The PDK used here is ASAP7 with modified .lib files: the timing, capacitance and power values were changed, while the .lef, .gds and wire RC files are unchanged. All results below are for the modified .lib, and differ from what the original PDK gives.

$ cat config.mk
export PLATFORM = asap7
export DESIGN_NAME = mul_issue_queue
export DESIGN_NICKNAME = d
export VERILOG_FILES = /design/src/rtl/mul_pkg.sv /design/src/rtl/mul_issue_queue_sync_fifo.sv /design/src/rtl/mul_issue_queue.sv
export SDC_FILE = /design/constraint.sdc
export NUM_CORES = 1
export LEC_CHECK = 0
export CORE_MARGIN = 1.5
export CORE_UTILIZATION = 57
export CORNER = TC
export CTS_CLUSTER_SIZE = 28
export DETAILED_ROUTE_END_ITERATION = 10
export DONT_BUFFER_PORTS = 1
export PLACE_DENSITY = 0.78
export SLEW_MARGIN = 20
export SYNTH_ARGS = -nofsm -noshare
export SYNTH_HDL_FRONTEND = slang
export SYNTH_SLANG_ARGS = --single-unit
export TC_NLDM_LIB_FILES = /design/modified/asap7sc7p5t_AO_RVT_TT_nldm_211120.lib /design/modified/asap7sc7p5t_INVBUF_RVT_TT_nldm_220122.lib /design/modified/asap7sc7p5t_OA_RVT_TT_nldm_211120.lib /design/modified/asap7sc7p5t_SIMPLE_RVT_TT_nldm_211120.lib /design/modified/asap7sc7p5t_SEQ_RVT_TT_nldm_220123.lib
$ cat constraint.sdc
# times in ps, capacitances in fF
create_clock -name clk_i -period 300 [get_ports clk_i]
set_input_delay 60 -clock clk_i [delete_from_list [all_inputs] [get_ports clk_i]]
set_output_delay 60 -clock clk_i [all_outputs]
set_load 1 [all_outputs]
$ cat src/rtl/mul_pkg.sv
// Shared types for the multiplier operand issue path: the operand pair
// carried through the queue and the issue FSM state encoding.
package mul_pkg;

   localparam int MUL_DATA_WIDTH = 32;

   typedef struct packed {
      logic [MUL_DATA_WIDTH-1:0] a;
      logic [MUL_DATA_WIDTH-1:0] b;
   } operand_pair_t;

   typedef enum logic [0:0] {
      IDLE = 1'b0,
      WAIT = 1'b1
   } issue_state_t;

endpackage

$ cat src/rtl/mul_issue_queue_sync_fifo.sv
// Synchronous FIFO with element-type parameter; head entry is presented
// combinationally on rdata. DEPTH must be a power of two.
module sync_fifo #(
   parameter int  DEPTH = 4,
   parameter type T     = logic
) (
   input  logic                     clk,
   input  logic                     rst_n,
   input  logic                     clk_en,
   input  logic                     push,
   input  logic                     pop,
   input  T                         wdata,
   output T                         rdata,
   output logic                     full,
   output logic                     empty,
   output logic [$clog2(DEPTH):0]   count
);

   localparam int PW = $clog2(DEPTH);

   logic [PW-1:0] wr_ptr_r;
   logic [PW-1:0] rd_ptr_r;
   logic [PW:0]   count_r;
   T              mem_r [DEPTH];

   // Pointer and occupancy tracking; pointers wrap naturally at DEPTH.
   always_ff @(posedge clk or negedge rst_n) begin
      if (!rst_n) begin
         wr_ptr_r <= PW'(0);
         rd_ptr_r <= PW'(0);
         count_r  <= (PW+1)'(0);
      end else if (clk_en) begin
         if (push) begin
            wr_ptr_r <= wr_ptr_r + PW'(1);
         end
         if (pop) begin
            rd_ptr_r <= rd_ptr_r + PW'(1);
         end
         case ({push, pop})
            2'b10:   count_r <= count_r + (PW+1)'(1);
            2'b01:   count_r <= count_r - (PW+1)'(1);
            default: count_r <= count_r;
         endcase
      end
   end

   // Storage array; contents need no reset since count_r gates visibility.
   always_ff @(posedge clk) begin
      if (clk_en && push) begin
         mem_r[wr_ptr_r] <= wdata;
      end
   end

   assign rdata = mem_r[rd_ptr_r];
   assign count = count_r;
   assign full  = (count_r == (PW+1)'(DEPTH));
   assign empty = (count_r == (PW+1)'(0));

endmodule

$ cat src/rtl/mul_issue_queue.sv
// Operand issue buffer feeding a multi-cycle multiplier, one operation in flight.
// Optional MUL_ISSUE_BYPASS_EN: an idle, empty queue forwards a pushed pair directly.
module mul_issue_queue
   import mul_pkg::*;
#(
   parameter int DATA_WIDTH = MUL_DATA_WIDTH,
   parameter int DEPTH      = 4
) (
   input  logic                       clk_i,
   input  logic                       rst_n_i,
   input  logic                       clk_en_i,
   input  logic [DATA_WIDTH-1:0]      operand_A_i,
   input  logic [DATA_WIDTH-1:0]      operand_B_i,
   input  logic                       valid_i,
   output logic                       ready_o,
   input  logic                       mul_busy_i,
   input  logic                       mul_data_valid_i,
   output logic [DATA_WIDTH-1:0]      mul_operand_A_o,
   output logic [DATA_WIDTH-1:0]      mul_operand_B_o,
   output logic                       mul_valid_entry_o,
   output logic [$clog2(DEPTH):0]     count_o,
   output logic                       empty_o,
   output logic                       full_o
);

   issue_state_t  state_r;
   issue_state_t  next_state_s;
   operand_pair_t in_pair_s;
   operand_pair_t head_s;
   operand_pair_t issue_pair_s;
   operand_pair_t operands_r;
   logic          valid_entry_r;
   logic          push_req_s;
   logic          fifo_push_s;
   logic          fifo_pop_s;
   logic          fifo_full_s;
   logic          fifo_empty_s;
   logic          issue_s;
   logic          bypass_s;

   assign in_pair_s   = {operand_A_i, operand_B_i};
   assign ready_o     = !fifo_full_s & clk_en_i;
   assign push_req_s  = valid_i & ready_o;
   assign fifo_push_s = push_req_s & !bypass_s;

   sync_fifo #(
      .DEPTH (DEPTH),
      .T     (operand_pair_t)
   ) u_fifo (
      .clk    (clk_i),
      .rst_n  (rst_n_i),
      .clk_en (clk_en_i),
      .push   (fifo_push_s),
      .pop    (fifo_pop_s),
      .wdata  (in_pair_s),
      .rdata  (head_s),
      .full   (fifo_full_s),
      .empty  (fifo_empty_s),
      .count  (count_o)
   );

   // Issue decision: IDLE issues when work is available and the multiplier is free.
   always_comb begin
      next_state_s = state_r;
      issue_s      = 1'b0;
      fifo_pop_s   = 1'b0;
      bypass_s     = 1'b0;
      issue_pair_s = head_s;
      case (state_r)
         IDLE: begin
            if (!fifo_empty_s && !mul_busy_i) begin
               issue_s      = 1'b1;
               fifo_pop_s   = 1'b1;
               next_state_s = WAIT;
            end
`ifdef MUL_ISSUE_BYPASS_EN
            else if (push_req_s && !mul_busy_i) begin
               issue_s      = 1'b1;
               bypass_s     = 1'b1;
               issue_pair_s = in_pair_s;
               next_state_s = WAIT;
            end
`endif
            else begin
               next_state_s = IDLE;
            end
         end
         WAIT: begin
            // Re-issue is deferred to the edge after the result is sampled.
            if (mul_data_valid_i) begin
               next_state_s = IDLE;
            end else begin
               next_state_s = WAIT;
            end
         end
         default: begin
            next_state_s = IDLE;
         end
      endcase
   end

   // Registered FSM state and multiplier-facing outputs.
   always_ff @(posedge clk_i or negedge rst_n_i) begin
      if (!rst_n_i) begin
         state_r       <= IDLE;
         operands_r    <= '{a: {DATA_WIDTH{1'b0}}, b: {DATA_WIDTH{1'b0}}};
         valid_entry_r <= 1'b0;
      end else if (clk_en_i) begin
         state_r       <= next_state_s;
         valid_entry_r <= issue_s;
         if (issue_s) begin
            operands_r <= issue_pair_s;
         end
      end
   end

   assign mul_operand_A_o   = operands_r.a;
   assign mul_operand_B_o   = operands_r.b;
   assign mul_valid_entry_o = valid_entry_r;
   assign empty_o           = fifo_empty_s;
   assign full_o            = fifo_full_s;

endmodule

$ cat asap7_excerpts/config.mk
# Excerpt of asap7/config.mk
# A value set with ?= is a default, which the design's own settings replace.
export DONT_USE_CELLS          = *x1p*_ASAP7* *xp*_ASAP7*
export DONT_USE_CELLS          += SDF* ICG*
export IO_PLACER_H             ?= M4
export IO_PLACER_V             ?= M5
export MIN_ROUTING_LAYER       ?= M2
export MIN_CLK_ROUTING_LAYER   ?= M4
export MAX_ROUTING_LAYER       ?= M7
$ cat asap7_excerpts/tech.lef
# Excerpt of asap7/lef/asap7_tech_1x_201209.lef
LAYER M1
  TYPE ROUTING ;
  DIRECTION VERTICAL ;
  PITCH 0.036 ;
  WIDTH 0.018 ;
END M1
LAYER M2
  TYPE ROUTING ;
  DIRECTION HORIZONTAL ;
  WIDTH 0.018 ;
  PITCH 0.045 0.036 ;
END M2
LAYER M3
  TYPE ROUTING ;
  DIRECTION VERTICAL ;
  PITCH 0.036 ;
  WIDTH 0.018 ;
END M3
LAYER M4
  TYPE ROUTING ;
  DIRECTION HORIZONTAL ;
  PITCH 0.048 ;
  WIDTH 0.024 ;
END M4
LAYER M5
  TYPE ROUTING ;
  DIRECTION VERTICAL ;
  PITCH 0.048 ;
  WIDTH 0.024 ;
END M5
LAYER M6
  TYPE ROUTING ;
  DIRECTION HORIZONTAL ;
  PITCH 0.064 ;
  WIDTH 0.032 ;
END M6
LAYER M7
  TYPE ROUTING ;
  DIRECTION VERTICAL ;
  PITCH 0.064 ;
  WIDTH 0.032 ;
  TYPE ROUTING ;
  DIRECTION VERTICAL ;
END M7
# Excerpt of asap7/lef/asap7sc7p5t_28_R_1x_220121a.lef
SITE asap7sc7p5t
  CLASS CORE ;
  SIZE 0.054 BY 0.270 ;
END asap7sc7p5t
$ cat asap7_excerpts/setRC.tcl
# Excerpt of asap7/setRC.tcl
# Resistance in kohm and capacitance in fF, per um of wire. Final timing uses extracted values instead.
set_layer_rc -layer M2 -resistance 4.62311E-02 -capacitance 1.84542E-01
set_layer_rc -layer M3 -resistance 3.63251E-02 -capacitance 1.53955E-01
set_layer_rc -layer M4 -resistance 2.03083E-02 -capacitance 1.89434E-01
set_layer_rc -layer M5 -resistance 1.93005E-02 -capacitance 1.71593E-01
set_layer_rc -layer M6 -resistance 1.18619E-02 -capacitance 1.76146E-01
set_layer_rc -layer M7 -resistance 1.25311E-02 -capacitance 1.47030E-01
set_wire_rc -signal -resistance 3.23151E-02 -capacitance 1.73323E-01
set_wire_rc -clock -resistance 5.13971E-02 -capacitance 1.44549E-01
$ cat asap7_excerpts/modified/cells.lib
/* Modified .lib (not the original ASAP7 values) */
/* Excerpt of the modified library that the flow read. Cells: for some kinds of gate, the type with
   the most instances after synthesis (run 1). Some cells of the worst setup path after layout (run
   1) are included. Some of that path's arcs have their delay table, with only the index points near
   the path's slews and loads. Of an arc's conditions, only those that set its delay on the path are
   kept. Further tables are examples, with their first few index points only. Units and nominal
   conditions, the same in each file, are given once. Other cells, attributes and tables are
   omitted. */
/* /design/modified/asap7sc7p5t_AO_RVT_TT_nldm_211120.lib (modified) */
library (asap7sc7p5t_AO_RVT_TT_nldm_211120) {
  delay_model : table_lookup;
  capacitive_load_unit (1,ff);
  leakage_power_unit : "1pW";
  time_unit : "1ps";
  voltage_unit : "1V";
  nom_voltage : 0.7;
  lu_table_template (delay_template_7x7_x1) {
    variable_1 : input_net_transition;
    variable_2 : total_output_net_capacitance;
  }
  power_lut_template (power_template_7x7_x1) {
    variable_1 : input_transition_time;
    variable_2 : total_output_net_capacitance;
  }
  cell (AO21x1_ASAP7_75t_R) {
    area : 0.08748;
    leakage_power () {
      value : 83.7198;
    }
    pin (Y) {
      direction : output;
      function : "(A1 * A2) + (B)";
      timing () {
        related_pin : "A1";
        timing_sense : positive_unate;
        timing_type : combinational;
        cell_rise (delay_template_7x7_x1) {
          index_1 ("5, 10");
          index_2 ("0.72, 1.44, 2.88");
          values ( \
            "22.0453, 26.3723, 34.2348", \
            "23.5102, 27.835, 35.6903" \
          );
        }
      }
      internal_power () {
        related_pin : "B";
        when : "(!A1 * !A2)";
        rise_power (power_template_7x7_x1) {
          index_1 ("5, 10, 20");
          index_2 ("0.72, 1.44");
          values ( \
            "0.0889434, 0.0925109", \
            "0.0852826, 0.0886486", \
            "0.0816957, 0.0845325" \
          );
        }
      }
    }
    pin (A1) {
      direction : input;
      capacitance : 0.767314;
    }
    pin (A2) {
      direction : input;
      capacitance : 0.786628;
    }
    pin (B) {
      direction : input;
      capacitance : 0.787617;
    }
  }
}
/* /design/modified/asap7sc7p5t_INVBUF_RVT_TT_nldm_220122.lib (modified) */
library (asap7sc7p5t_INVBUF_RVT_TT_nldm_211120) {
  lu_table_template (delay_template_7x7_x1) {
    variable_1 : input_net_transition;
    variable_2 : total_output_net_capacitance;
  }
  cell (BUFx10_ASAP7_75t_R) {
    area : 0.20412;
    pin (Y) {
      direction : output;
      function : "A";
      timing () {
        related_pin : "A";
        timing_sense : positive_unate;
        timing_type : combinational;
        cell_fall (delay_template_7x7_x1) {
          index_1 ("20, 40");
          index_2 ("11.52, 23.04, 46.08");
          values ( \
            "31.0417, 36.0728, 44.8148", \
            "38.2831, 43.3046, 52.0084" \
          );
        }
      }
    }
    pin (A) {
      direction : input;
      capacitance : 1.66558;
    }
  }
  cell (BUFx2_ASAP7_75t_R) {
    area : 0.0729;
    leakage_power () {
      value : 159.618;
    }
    pin (Y) {
      direction : output;
      function : "A";
    }
    pin (A) {
      direction : input;
      capacitance : 0.737305;
    }
  }
  cell (INVx1_ASAP7_75t_R) {
    area : 0.04374;
    leakage_power () {
      value : 42.4618;
    }
    pin (Y) {
      direction : output;
      function : "!A";
      timing () {
        related_pin : "A";
        timing_sense : negative_unate;
        timing_type : combinational;
        cell_rise (delay_template_7x7_x1) {
          index_1 ("5, 10");
          index_2 ("0.72, 1.44");
          values ( \
            "5.94015, 8.46348", \
            "7.48145, 9.98967" \
          );
        }
      }
    }
    pin (A) {
      direction : input;
      capacitance : 0.874098;
    }
  }
}
/* /design/modified/asap7sc7p5t_OA_RVT_TT_nldm_211120.lib (modified) */
library (asap7sc7p5t_OA_RVT_TT_nldm_211120) {
  lu_table_template (delay_template_7x7_x1) {
    variable_1 : input_net_transition;
    variable_2 : total_output_net_capacitance;
  }
  power_lut_template (power_template_7x7_x1) {
    variable_1 : input_transition_time;
    variable_2 : total_output_net_capacitance;
  }
  cell (OA211x2_ASAP7_75t_R) {
    area : 0.11664;
    leakage_power () {
      value : 141.017;
    }
    pin (Y) {
      direction : output;
      function : "(A1 * B * C) + (A2 * B * C)";
      internal_power () {
        related_pin : "C";
        when : "(!A1 * A2 * B)";
        rise_power (power_template_7x7_x1) {
          index_1 ("5, 10");
          index_2 ("1.44, 2.88, 5.76");
          values ( \
            "0.178802, 0.184675, 0.192179", \
            "0.176929, 0.182935, 0.190954" \
          );
        }
      }
    }
    pin (A1) {
      direction : input;
      capacitance : 0.47833;
    }
    pin (A2) {
      direction : input;
      capacitance : 0.50657;
    }
    pin (B) {
      direction : input;
      capacitance : 0.385936;
    }
    pin (C) {
      direction : input;
      capacitance : 0.396365;
    }
  }
  cell (OA21x2_ASAP7_75t_R) {
    area : 0.10206;
    pin (Y) {
      direction : output;
      function : "(A1 * B) + (A2 * B)";
      timing () {
        related_pin : "B";
        timing_sense : positive_unate;
        timing_type : combinational;
        when : "(A1 * !A2)";
        cell_fall (delay_template_7x7_x1) {
          index_1 ("10, 20");
          index_2 ("1.44, 2.88, 5.76");
          values ( \
            "15.3423, 17.7899, 22.0151", \
            "18.2921, 20.7398, 24.9815" \
          );
        }
      }
    }
    pin (A1) {
      direction : input;
      capacitance : 0.54359;
    }
    pin (A2) {
      direction : input;
      capacitance : 0.573193;
    }
    pin (B) {
      direction : input;
      capacitance : 0.561201;
    }
  }
}
/* /design/modified/asap7sc7p5t_SIMPLE_RVT_TT_nldm_211120.lib (modified) */
library (asap7sc7p5t_SIMPLE_RVT_TT_nldm_211120) {
  lu_table_template (delay_template_7x7_x1) {
    variable_1 : input_net_transition;
    variable_2 : total_output_net_capacitance;
  }
  cell (AND3x1_ASAP7_75t_R) {
    area : 0.08748;
    leakage_power () {
      value : 140.056;
    }
    pin (Y) {
      direction : output;
      function : "(A * B * C)";
    }
    pin (A) {
      direction : input;
      capacitance : 0.855145;
    }
    pin (B) {
      direction : input;
      capacitance : 0.801872;
    }
    pin (C) {
      direction : input;
      capacitance : 0.80082;
    }
  }
  cell (AND3x2_ASAP7_75t_R) {
    area : 0.10206;
    pin (Y) {
      direction : output;
      function : "(A * B * C)";
      timing () {
        related_pin : "B";
        timing_sense : positive_unate;
        timing_type : combinational;
        cell_fall (delay_template_7x7_x1) {
          index_1 ("10, 20");
          index_2 ("1.44, 2.88");
          values ( \
            "19.7894, 22.759", \
            "23.5519, 26.6103" \
          );
        }
      }
    }
    pin (A) {
      direction : input;
      capacitance : 0.856164;
    }
    pin (B) {
      direction : input;
      capacitance : 0.798667;
    }
    pin (C) {
      direction : input;
      capacitance : 0.846965;
    }
  }
  cell (NAND2x1_ASAP7_75t_R) {
    area : 0.08748;
    leakage_power () {
      value : 72.076;
    }
    pin (Y) {
      direction : output;
      function : "(!A) + (!B)";
      timing () {
        related_pin : "A";
        timing_sense : negative_unate;
        timing_type : combinational;
        cell_rise (delay_template_7x7_x1) {
          index_1 ("5, 10, 20");
          index_2 ("0.72, 1.44, 2.88");
          values ( \
            "13.2827, 17.0769, 24.4772", \
            "15.4784, 19.3971, 26.7727", \
            "20.1609, 24.0058, 31.4728" \
          );
        }
      }
    }
    pin (A) {
      direction : input;
      capacitance : 1.21793;
    }
    pin (B) {
      direction : input;
      capacitance : 1.21811;
    }
  }
  cell (NOR2x1_ASAP7_75t_R) {
    area : 0.08748;
    leakage_power () {
      value : 103.399;
    }
    pin (Y) {
      direction : output;
      function : "(!A * !B)";
      timing () {
        related_pin : "A";
        timing_sense : negative_unate;
        timing_type : combinational;
        cell_rise (delay_template_7x7_x1) {
          index_1 ("5, 10");
          index_2 ("0.72, 1.44, 2.88");
          values ( \
            "8.73638, 11.3774, 16.5801", \
            "10.1517, 12.8136, 18.0434" \
          );
        }
      }
    }
    pin (A) {
      direction : input;
      capacitance : 1.01137;
    }
    pin (B) {
      direction : input;
      capacitance : 1.02735;
    }
  }
  cell (OR3x1_ASAP7_75t_R) {
    area : 0.08748;
    leakage_power () {
      value : 90.8836;
    }
    pin (Y) {
      direction : output;
      function : "(A) + (B) + (C)";
    }
    pin (A) {
      direction : input;
      capacitance : 0.822198;
    }
    pin (B) {
      direction : input;
      capacitance : 0.768756;
    }
    pin (C) {
      direction : input;
      capacitance : 0.769154;
    }
  }
  cell (OR4x2_ASAP7_75t_R) {
    area : 0.11664;
    pin (Y) {
      direction : output;
      function : "(A) + (B) + (C) + (D)";
      timing () {
        related_pin : "B";
        timing_sense : positive_unate;
        timing_type : combinational;
        cell_fall (delay_template_7x7_x1) {
          index_1 ("10, 20");
          index_2 ("2.88, 5.76");
          values ( \
            "63.553, 73.1569", \
            "66.3408, 75.9712" \
          );
        }
      }
    }
    pin (A) {
      direction : input;
      capacitance : 0.82601;
    }
    pin (B) {
      direction : input;
      capacitance : 0.766692;
    }
    pin (C) {
      direction : input;
      capacitance : 0.76217;
    }
    pin (D) {
      direction : input;
      capacitance : 0.786376;
    }
  }
  cell (TIEHIx1_ASAP7_75t_R) {
    area : 0.04374;
    leakage_power () {
      value : 1.00836;
    }
    pin (H) {
      direction : output;
      function : "1";
    }
  }
  cell (XNOR2x2_ASAP7_75t_R) {
    area : 0.16038;
    leakage_power () {
      value : 241.268;
    }
    pin (Y) {
      direction : output;
      function : "(A * B) + (!A * !B)";
      timing () {
        related_pin : "A";
        timing_sense : positive_unate;
        timing_type : combinational;
        when : "B";
        cell_rise (delay_template_7x7_x1) {
          index_1 ("5, 10");
          index_2 ("1.44, 2.88, 5.76");
          values ( \
            "20.5566, 24.0258, 29.9835", \
            "21.6404, 25.1092, 31.0681" \
          );
        }
      }
    }
    pin (A) {
      direction : input;
      capacitance : 1.11855;
    }
    pin (B) {
      direction : input;
      capacitance : 1.0814;
    }
  }
}
/* /design/modified/asap7sc7p5t_SEQ_RVT_TT_nldm_220123.lib (modified) */
library (asap7sc7p5t_SEQ_RVT_TT_nldm_220123) {
  lu_table_template (delay_template_7x7) {
    variable_1 : input_net_transition;
    variable_2 : total_output_net_capacitance;
  }
  power_lut_template (passive_power_template_7x1) {
    variable_1 : input_transition_time;
  }
  cell (DFFASRHQNx1_ASAP7_75t_R) {
    area : 0.37908;
    pin (QN) {
      direction : output;
      function : "IQN";
      timing () {
        related_pin : "CLK";
        timing_sense : non_unate;
        timing_type : rising_edge;
        cell_fall (delay_template_7x7) {
          index_1 ("10, 20, 40");
          index_2 ("1.44, 2.88");
          values ( \
            "45.492, 52.3985", \
            "48.0448, 54.9527", \
            "52.3502, 59.2602" \
          );
        }
      }
    }
    pin (CLK) {
      direction : input;
      capacitance : 0.638801;
    }
    pin (D) {
      direction : input;
      capacitance : 0.775117;
    }
    pin (RESETN) {
      direction : input;
      capacitance : 1.02091;
    }
    pin (SETN) {
      direction : input;
      capacitance : 1.48964;
    }
    ff (IQN,IQNN) {
      clear : "!SETN";
      clocked_on : "CLK";
      next_state : "!D";
      preset : "!RESETN";
    }
  }
  cell (DFFHQNx1_ASAP7_75t_R) {
    area : 0.2916;
    leakage_power () {
      value : 289.469;
    }
    pin (QN) {
      direction : output;
      function : "IQN";
    }
    pin (CLK) {
      direction : input;
      capacitance : 0.655136;
      internal_power () {
        when : "(!D * !QN)";
        fall_power (passive_power_template_7x1) {
          index_1 ("5, 10, 20");
          values ( \
            "0.56236, 0.558997, 0.553216" \
          );
        }
      }
    }
    pin (D) {
      direction : input;
      capacitance : 0.771174;
    }
    ff (IQN,IQNN) {
      clocked_on : "CLK";
      next_state : "!D";
    }
  }
}
The following results are with the modified .lib, not the original.
# == Use of the excerpt's cells after synthesis (run 1) ==
# synth_cell_usage
cell,count,area_um2
INVx1,267,11.679
DFFHQNx1,256,74.650
AO21x1,195,17.059
OA211x2,134,15.630
NAND2x1,133,11.635
OA21x2,131,13.370
OR3x1,130,11.372
AND3x1,129,11.285
BUFx2,114,8.311
DFFASRHQNx1,73,27.673
NOR2x1,65,5.686
XNOR2x2,5,0.802
AND3x2,1,0.102
TIEHIx1,1,0.044
other types (12),34,3.616
total,1668,212.912

# == Worst setup path after layout (run 1), arc by arc ==
# With extracted wires. A load is pins plus wire; the timer also models wire resistance, so a delay can differ from the table's value at that load.
# layout_path_start
kind,register -> register
launch_clock_arrival_ps,111.1
# layout_arcs
cell,pins,edges,input_wire_delay_ps,input_transition_ps,fanout,load_cap_fF,arc_delay_ps,out_arrival_ps
DFFASRHQNx1,CLK -> QN,rise -> fall,0.0,21.3,2,2.19,51.8,162.9
BUFx3,A -> Y,fall -> fall,0.1,25.7,2,3.39,27.3,190.3
AND3x2,B -> Y,fall -> fall,0.5,13.5,2,2.01,22.2,213.0
OR4x2,B -> Y,fall -> fall,0.2,11.7,4,4.24,68.4,281.6
BUFx10,A -> Y,fall -> fall,0.4,36.9,7,25.56,37.2,319.2
BUFx12f,A -> Y,fall -> fall,12.9,49.6,8,8.69,30.6,362.7
OR3x1,B -> Y,fall -> fall,3.3,17.0,1,0.72,39.3,405.3
OA21x2,B -> Y,fall -> fall,0.1,15.2,1,1.00,16.1,421.5
# layout_path_end
t_arrival_ps,421.6
required_ps,399.6
path_slack_ps,-21.9

The following results are with the modified .lib, not the original.
==> results.json, run 1 <==
{
  "synth_most_common_cell": "INVx1",
  "synth_common_cells": "267 x INVx1, 256 x DFFHQNx1, 195 x AO21x1, 134 x OA211x2, 133 x NAND2x1",
  "cts_tree": "done",
  "place.gp.congestion": 0.548,
  "synth_ff_type": "DFFHQNx1",
  "drv_cap": 0,
  "grt_max_degree": 123,
  "power_density_nw_per_um2": 27600,
  "gr-total-overflow": 0,
  "p_leak_nw": 221,
  "tightest_slew_ps": 198,
  "synth_area_leaders": "DFFHQNx1 35%, DFFASRHQNx1 13%, AO21x1 8.0%",
  "io_pins": 141,
  "antenna_left": 0,
  "yosys.area.top_type_share": 0.351,
  "clk_path_buf_depth": 3,
  "slew_headroom": 0.380,
  "die_h_um": 22.3,
  "post-route-period-util": 1.07,
  "synth_comb_area_leader": "compound AO/OA/AOI/OAI gates",
  "grt_pass1_vias": 14100,
  "drc_errors": 0,
  "fin_skew_ps": 9.69,
  "endpoint_kind": "flip-flop",
  "design_area_um2": 243,
  "vias_per_cell": 7.60,
  "insertedDiodeCount": 0,
  "drtPass1Iterations": 4,
  "nNetsFinal": 1965,
  "clk_transition_reported_paths_ps": 21,
  "vdd_drop_max_v": 0.00855,
  "violations": "setup timing",
  "final_cells": 2063,
  "ys_types": 26,
  "dp_hpwl_um": 2750,
  "rsz0062_at_grt": "yes",
  "setup_slack_ps": -21.9,
  "criticalPathCategory": "reg -> reg",
  "vias": 15700,
  "area_growth_pct": 14.0,
  "cp.required_ps": 400,
  "die-area_um2": 498,
  "slew_viol_final": 0,
  "grt_usage": 0.110,
  "grt_pass1_wl_um": 7260,
  "h-tree-depth": 2,
  "synth_compound_area_frac": 0.219,
  "dpl_cell_area_um2": 216,
  "ys_seq_area_frac": 0.481,
  "fmax_ghz": 3.11,
  "reg2reg_to": "mul_operand_A_o[12]$_DFFE_PN0P_",
  "core_um2": 370,
  "portBuffers": 0,
  "synthAdderAreaFrac": 0,
  "setup_violations": 105,
  "filler_cell_count": 1786,
  "fp.dieW_um": 22.3,
  "clkSinkCount": 329,
  "drt-initial-drc-count": 387,
  "rows": 71,
  "postRouteWirelength_um": 4820,
  "async_flop_share": 0.222,
  "worstRegToRegCells": 7,
  "finalHoldViolations": 0,
  "r2r-start": "u_fifo.count[0]$_DFFE_PN0P_",
  "drive_gt1_frac": 0.312,
  "worst_hold_path_type": "in -> async",
  "yosys_register_bits": 329,
  "start_util": 0.576,
  "synth-simple-area-share": 0.195,
  "place_ws_ps": 13.8,
  "path_max_fanout": 8,
  "synth_xor_area_frac": 0.00377,
  "critPathLaunchType": "flip-flop",
  "status": "finished with violations",
  "clockRootBuffer": "BUFx4",
  "worstSkewPairLatency_ps": 111,
  "cp.arrival_ps": 422,
  "synthesis.area_um2": 213,
  "post_drt_wl_per_cell_um": 2.33,
  "rrSetupSlack_ps": -22,
  "syn_avg_cell_area_um2": 0.128,
  "dp.cells": 1795,
  "finalCriticalPeriod_ps": 322,
  "cts_buffers": 36,
  "yosys_warnings": 1,
  "synth_top_cell_by_area": "DFFHQNx1",
  "postSynthCellCount": 1668
}
==> through the flow <==
| step | hold slack [ps] | TNS (ps) | power, W | util |
|---|---|---|---|---|
| floorplan | 43.9 | 0 | 0.00529 | - |
| global placement | 47.2 | 0 | 0.00555 | 0.585 |
| detailed placement | 46.9 | 0 | 0.00558 | 0.585 |
| CTS | 0.328 | -54.2 | 0.00663 | 0.644 |
| global route | 0.237 | -1316 | 0.00691 | 0.657 |
| finish | 4.10 | -970 | 0.00670 | 0.657 |
==> final cells by class <==
cell class,count,area [µm²],share of cell area
flip-flops and latches,329,102,0.421
multi-input cells,939,89.1,0.367
repair buffers,249,24.0,0.0990
inverters,267,11.7,0.0483
clock buffers,60,8.02,0.0330
well taps,142,4.14,0.0171
tie cells,73,3.19,0.0132
clock inverters,4,0.262,0.00108
==> layer usage <==
metal  vias to the layer above  global-route usage  wire length (µm)
M2                        8558               0.256              1750
M4                         135              0.0281               596
M5                           2              0.0214               129
M6                           0                   0                 0
M7                           -                   0                 0
M1                        5881                   -                 -
M3                        1103               0.230              2340
==> cells in the final DEF (no fill, tap or decap), types with 2 or more instances in the layout <==
master       instances
BUFx3               27
AND2x4               2
AND2x2               4
OA21x2             131
DFFHQNx1           256
XNOR2x2              5
BUFx4                5
INVx3                2
NOR2x2               2
DFFASRHQNx1         73
NAND2x1            132
BUFx10              10
BUFx16f              2
AO21x1             195
NAND2x2              2
BUFx12f              8
OR3x1              130
OA211x2            134
NOR2x1              63
AND4x1               3
INVx1              264
TIEHIx1             73
BUFx8               35
BUFx6f              20
BUFx4f               5
BUFx2              195
INVx2                5
AND3x1             129
==> power breakdown <==
| part | leakage [nW] | switching (W) | internal [W] | total [W] |
|---|---|---|---|---|
| clock network | 12.1 | 0.000572 | 0.000374 | 0.000946 |
| registers | 91.0 | 0.000394 | 0.00241 | 0.00280 |
| logic | 117 | 0.00161 | 0.00134 | 0.00295 |
==> worst max path at each step <==
stage                                       to  depth (start not counted)                   startpoint
2_1_floorplan  mul_operand_A_o[13]$_DFFE_PN0P_                          7                     clk_en_i
3_3_place_gp   mul_operand_A_o[10]$_DFFE_PN0P_                          6  u_fifo.count[1]$_DFFE_PN0P_
3_5_place_dp   mul_operand_A_o[12]$_DFFE_PN0P_                          6  u_fifo.count[1]$_DFFE_PN0P_
4_1_cts                                ready_o                          5  u_fifo.count[2]$_DFFE_PN0P_
5_1_grt                                ready_o                          5  u_fifo.count[2]$_DFFE_PN0P_
6_report       mul_operand_A_o[12]$_DFFE_PN0P_                          7  u_fifo.count[0]$_DFFE_PN0P_
==> state kept, by name (all words and copies together), names as in the netlist <==
register and flops:
u_fifo.count 3, mul_operand_B_o 32, u_fifo.rd_ptr_r 2, mul_valid_entry_o 1
u_fifo.mem_r 256, state_r 1, mul_operand_A_o 32, u_fifo.wr_ptr_r 2
==> repair_timing <==
| item | 4_1_cts | 5_1_grt |
|---|---|---|
| hold endpoints to repair | 335 | 8 |
| setup buffers | 6 | 11 |
| pin swaps | 0 | 25 |
| hold buffers | 169 | 8 |
| cloned | 0 | 10 |
| endpoints found under the setup margin | 2 | 100 |
==> critical path: stages, from the launching register on <==
cell and delay, ps:
DFFASRHQNx1 52, BUFx3 27, AND3x2 22, OR4x2 68, BUFx10 37, BUFx12f 31, OR3x1 39, OA21x2 16
==> cells by family (layout without fill, tap and decap cells) <==
group | Yosys count | after routing
xor+xnor | 5 | 5
other cells | 1 | 73
compound gates | 463 | 463
buf+inv | 399 | 580
simple gates | 471 | 471
flops | 329 | 329
(Power assumes the default switching activity.)
==> run 2: changes to the inputs <==
- CORE_UTILIZATION: 57 -> 33
- PLACE_DENSITY: 0.78 -> not set
The following results are with the modified .lib, not the original.
==> run 2 against run 1 <==
Effect of this change: the run still ends with setup timing unresolved; sequential power about the same; cell count increased by 0.63%; clock power about the same; first-iteration DRC count decreased by 6.5%; via count decreased by 3.2%; clock-buffer cell count decreased by 37; register-to-register slack improved by 8 ps; critical endpoint is now mul_operand_A_o[0]$_DFFE_PN0P_.
==> results.json, run 2 (same netlist as run 1, synthesis figures left out) <==
{
  "io_pins": 141,
  "worst_hold_path_type": "in -> async",
  "start_util": 0.334,
  "power_density_nw_per_um2": 27600,
  "crit_path_start": "u_fifo.count[0]$_DFFE_PN0P_",
  "final_cells": 2076,
  "core_um2": 637,
  "grt_usage": 0.0751,
  "vdd_drop_max_v": 0.00993,
  "final_util": 0.378,
  "critPathLaunchType": "flip-flop",
  "grt_pass1_wl_um": 7720,
  "criticalPathCategory": "reg -> reg",
  "critPathMaxStageDelay_ps": 62,
  "layout_commonest_cell": "INVx1",
  "timing.hold.ws_ps": 6.51,
  "vias": 15200,
  "cp.arrival_ps": 407,
  "drc_errors": 0,
  "portBuffers": 0,
  "worstRegToRegCells": 7,
  "setup_violations": 58,
  "rows": 93,
  "gr-total-overflow": 0,
  "clockRootBuffer": "BUFx8",
  "setup_slack_ps": -13.8,
  "drv_cap": 0,
  "clk_path_buf_depth": 3,
  "dp.cells": 1883,
  "regArea_um2": 102,
  "drt-initial-drc-count": 362,
  "path_max_fanout": 21,
  "design_area_um2": 241,
  "vias_per_cell": 7.31,
  "grt_pass1_vias": 13700,
  "cp_slowest_cell": "OR4x2",
  "postRouteWirelength_um": 5290,
  "insertedDiodeCount": 0,
  "crit_chain": "BUFx3 > AND3x2 > OR4x2 > BUFx6f > BUFx12f > OR3x1 > OA21x2",
  "rsz0062_at_grt": "yes",
  "status": "finished with violations",
  "post_drt_wl_per_cell_um": 2.55,
  "multi_input_area_um2": 89.2,
  "fp.dieW_um": 28.4,
  "fin_skew_ps": 13.6,
  "largest_reg_flops": 256,
  "drtPass1Iterations": 4,
  "slew_viol_final": 0,
  "clkSinkCount": 329,
  "endpoint_kind": "flip-flop",
  "slew_headroom": 0.485,
  "place.gp.congestion": 0.530,
  "clk_transition_reported_paths_ps": 25,
  "dpl_cell_area_um2": 219,
  "antenna_left": 0,
  "area_growth_pct": 13.2,
  "h-tree-depth": 1,
  "r2r-start": "u_fifo.count[0]$_DFFE_PN0P_",
  "fmax_ghz": 3.19,
  "cp.required_ps": 393,
  "die_h_um": 28.4,
  "tightest_slew_ps": 165,
  "dp_hpwl_um": 3020,
  "filler_cell_count": 3049,
  "cts_tree": "done",
  "most-common-layout-cells": "265 x INVx1, 256 x DFFHQNx1, 195 x AO21x1, 138 x BUFx2, 134 x OA211x2",
  "grt_max_degree": 126,
  "nNetsFinal": 1901,
  "violations": "setup timing",
  "worstSkewPairLatency_ps": 103,
  "finalHoldViolations": 0,
  "finalCriticalPeriod_ps": 314,
  "p_leak_nw": 216,
  "largest_register": "u_fifo.mem_r",
  "drive_gt1_frac": 0.283,
  "post-route-period-util": 1.05,
  "cts_buffers": 18,
  "die-area_um2": 807
}
[run 2: cell count changes in the layout (fill, tap and decap cells not counted), moves of 3 or more]
cell	delta
BUFx2	-57
BUFx3	-5
BUFx4	-3
BUFx16f	+14
BUFx8	-30
[run 2: timing repair]
action	in CTS	in global routing
pin swaps	3	52
setup buffers	7	10
hold endpoints to repair	342	12
hold buffers	136	1
gates cloned	0	8
setup endpoints to repair	2	248
[run 2: routing by layer]
layer / global-route usage / share of wire / vias up / wire [µm]
M4: 0.0214 / 0.095 / 105 / 500
M1: - / - / 5739 / -
M6: 0 / 0 / 0 / 0
M7: 0 / 0 / - / 0
M2: 0.175 / 0.40 / 8518 / 2120
M3: 0.158 / 0.49 / 809 / 2570
M5: 0.00996 / 0.019 / 0 / 98
[run 2: worst max-delay path: cells and delay by family, from the launching register on]
kind | cells | cell delay [ps]
AOI/OAI and AO/OA | 1 | 19
buffers and inverters | 3 | 87
DFF | 1 | 51
and+or+nand+nor | 3 | 135
[run 2: final timing paths]
check,endpoint,slack [ps]
max,mul_operand_A_o[0]$_DFFE_PN0P_,-14
min,mul_operand_B_o[18]$_DFFE_PN0P_,7
max reg2reg,mul_operand_A_o[0]$_DFFE_PN0P_,-14
min reg2reg,u_fifo.mem_r[3][19]$_DFFE_PP_,53
max in group asynchronous,mul_operand_A_o[2]$_DFFE_PN0P_,186
min in group clk_i,u_fifo.wr_ptr_r[0]$_DFFE_PN0P_,9
[run 2: stage by stage]
| step | TNS [ps] | power [W] | setup WS, ps |
|---|---|---|---|
| final | -311 | 0.00665 | -13.8 |
| after global placement | 0 | 0.00558 | 12.3 |
| after CTS | -21.6 | 0.00663 | -11.3 |
| after floorplan | 0 | 0.00529 | 1.63 |
| after global routing | -947 | 0.00689 | -19.8 |
| after detailed placement | 0 | 0.00560 | 12.0 |
[run 2: cell type report]
class	count	area share
Sequential cell	329	0.424
Timing Repair Buffer	203	0.0859
Inverter	267	0.0486
Tie cell	73	0.0132
Tap cell	233	0.0282
Clock inverter	9	0.00423
Clock buffer	23	0.0253
Multi-Input combinational cell	939	0.370
[run 2: power breakdown]
part | internal, W | switching [W]
combinational | 0.00131 | 0.00160
clock | 0.000342 | 0.000605
sequential | 0.00240 | 0.000393
total | 0.00406 | 0.00260
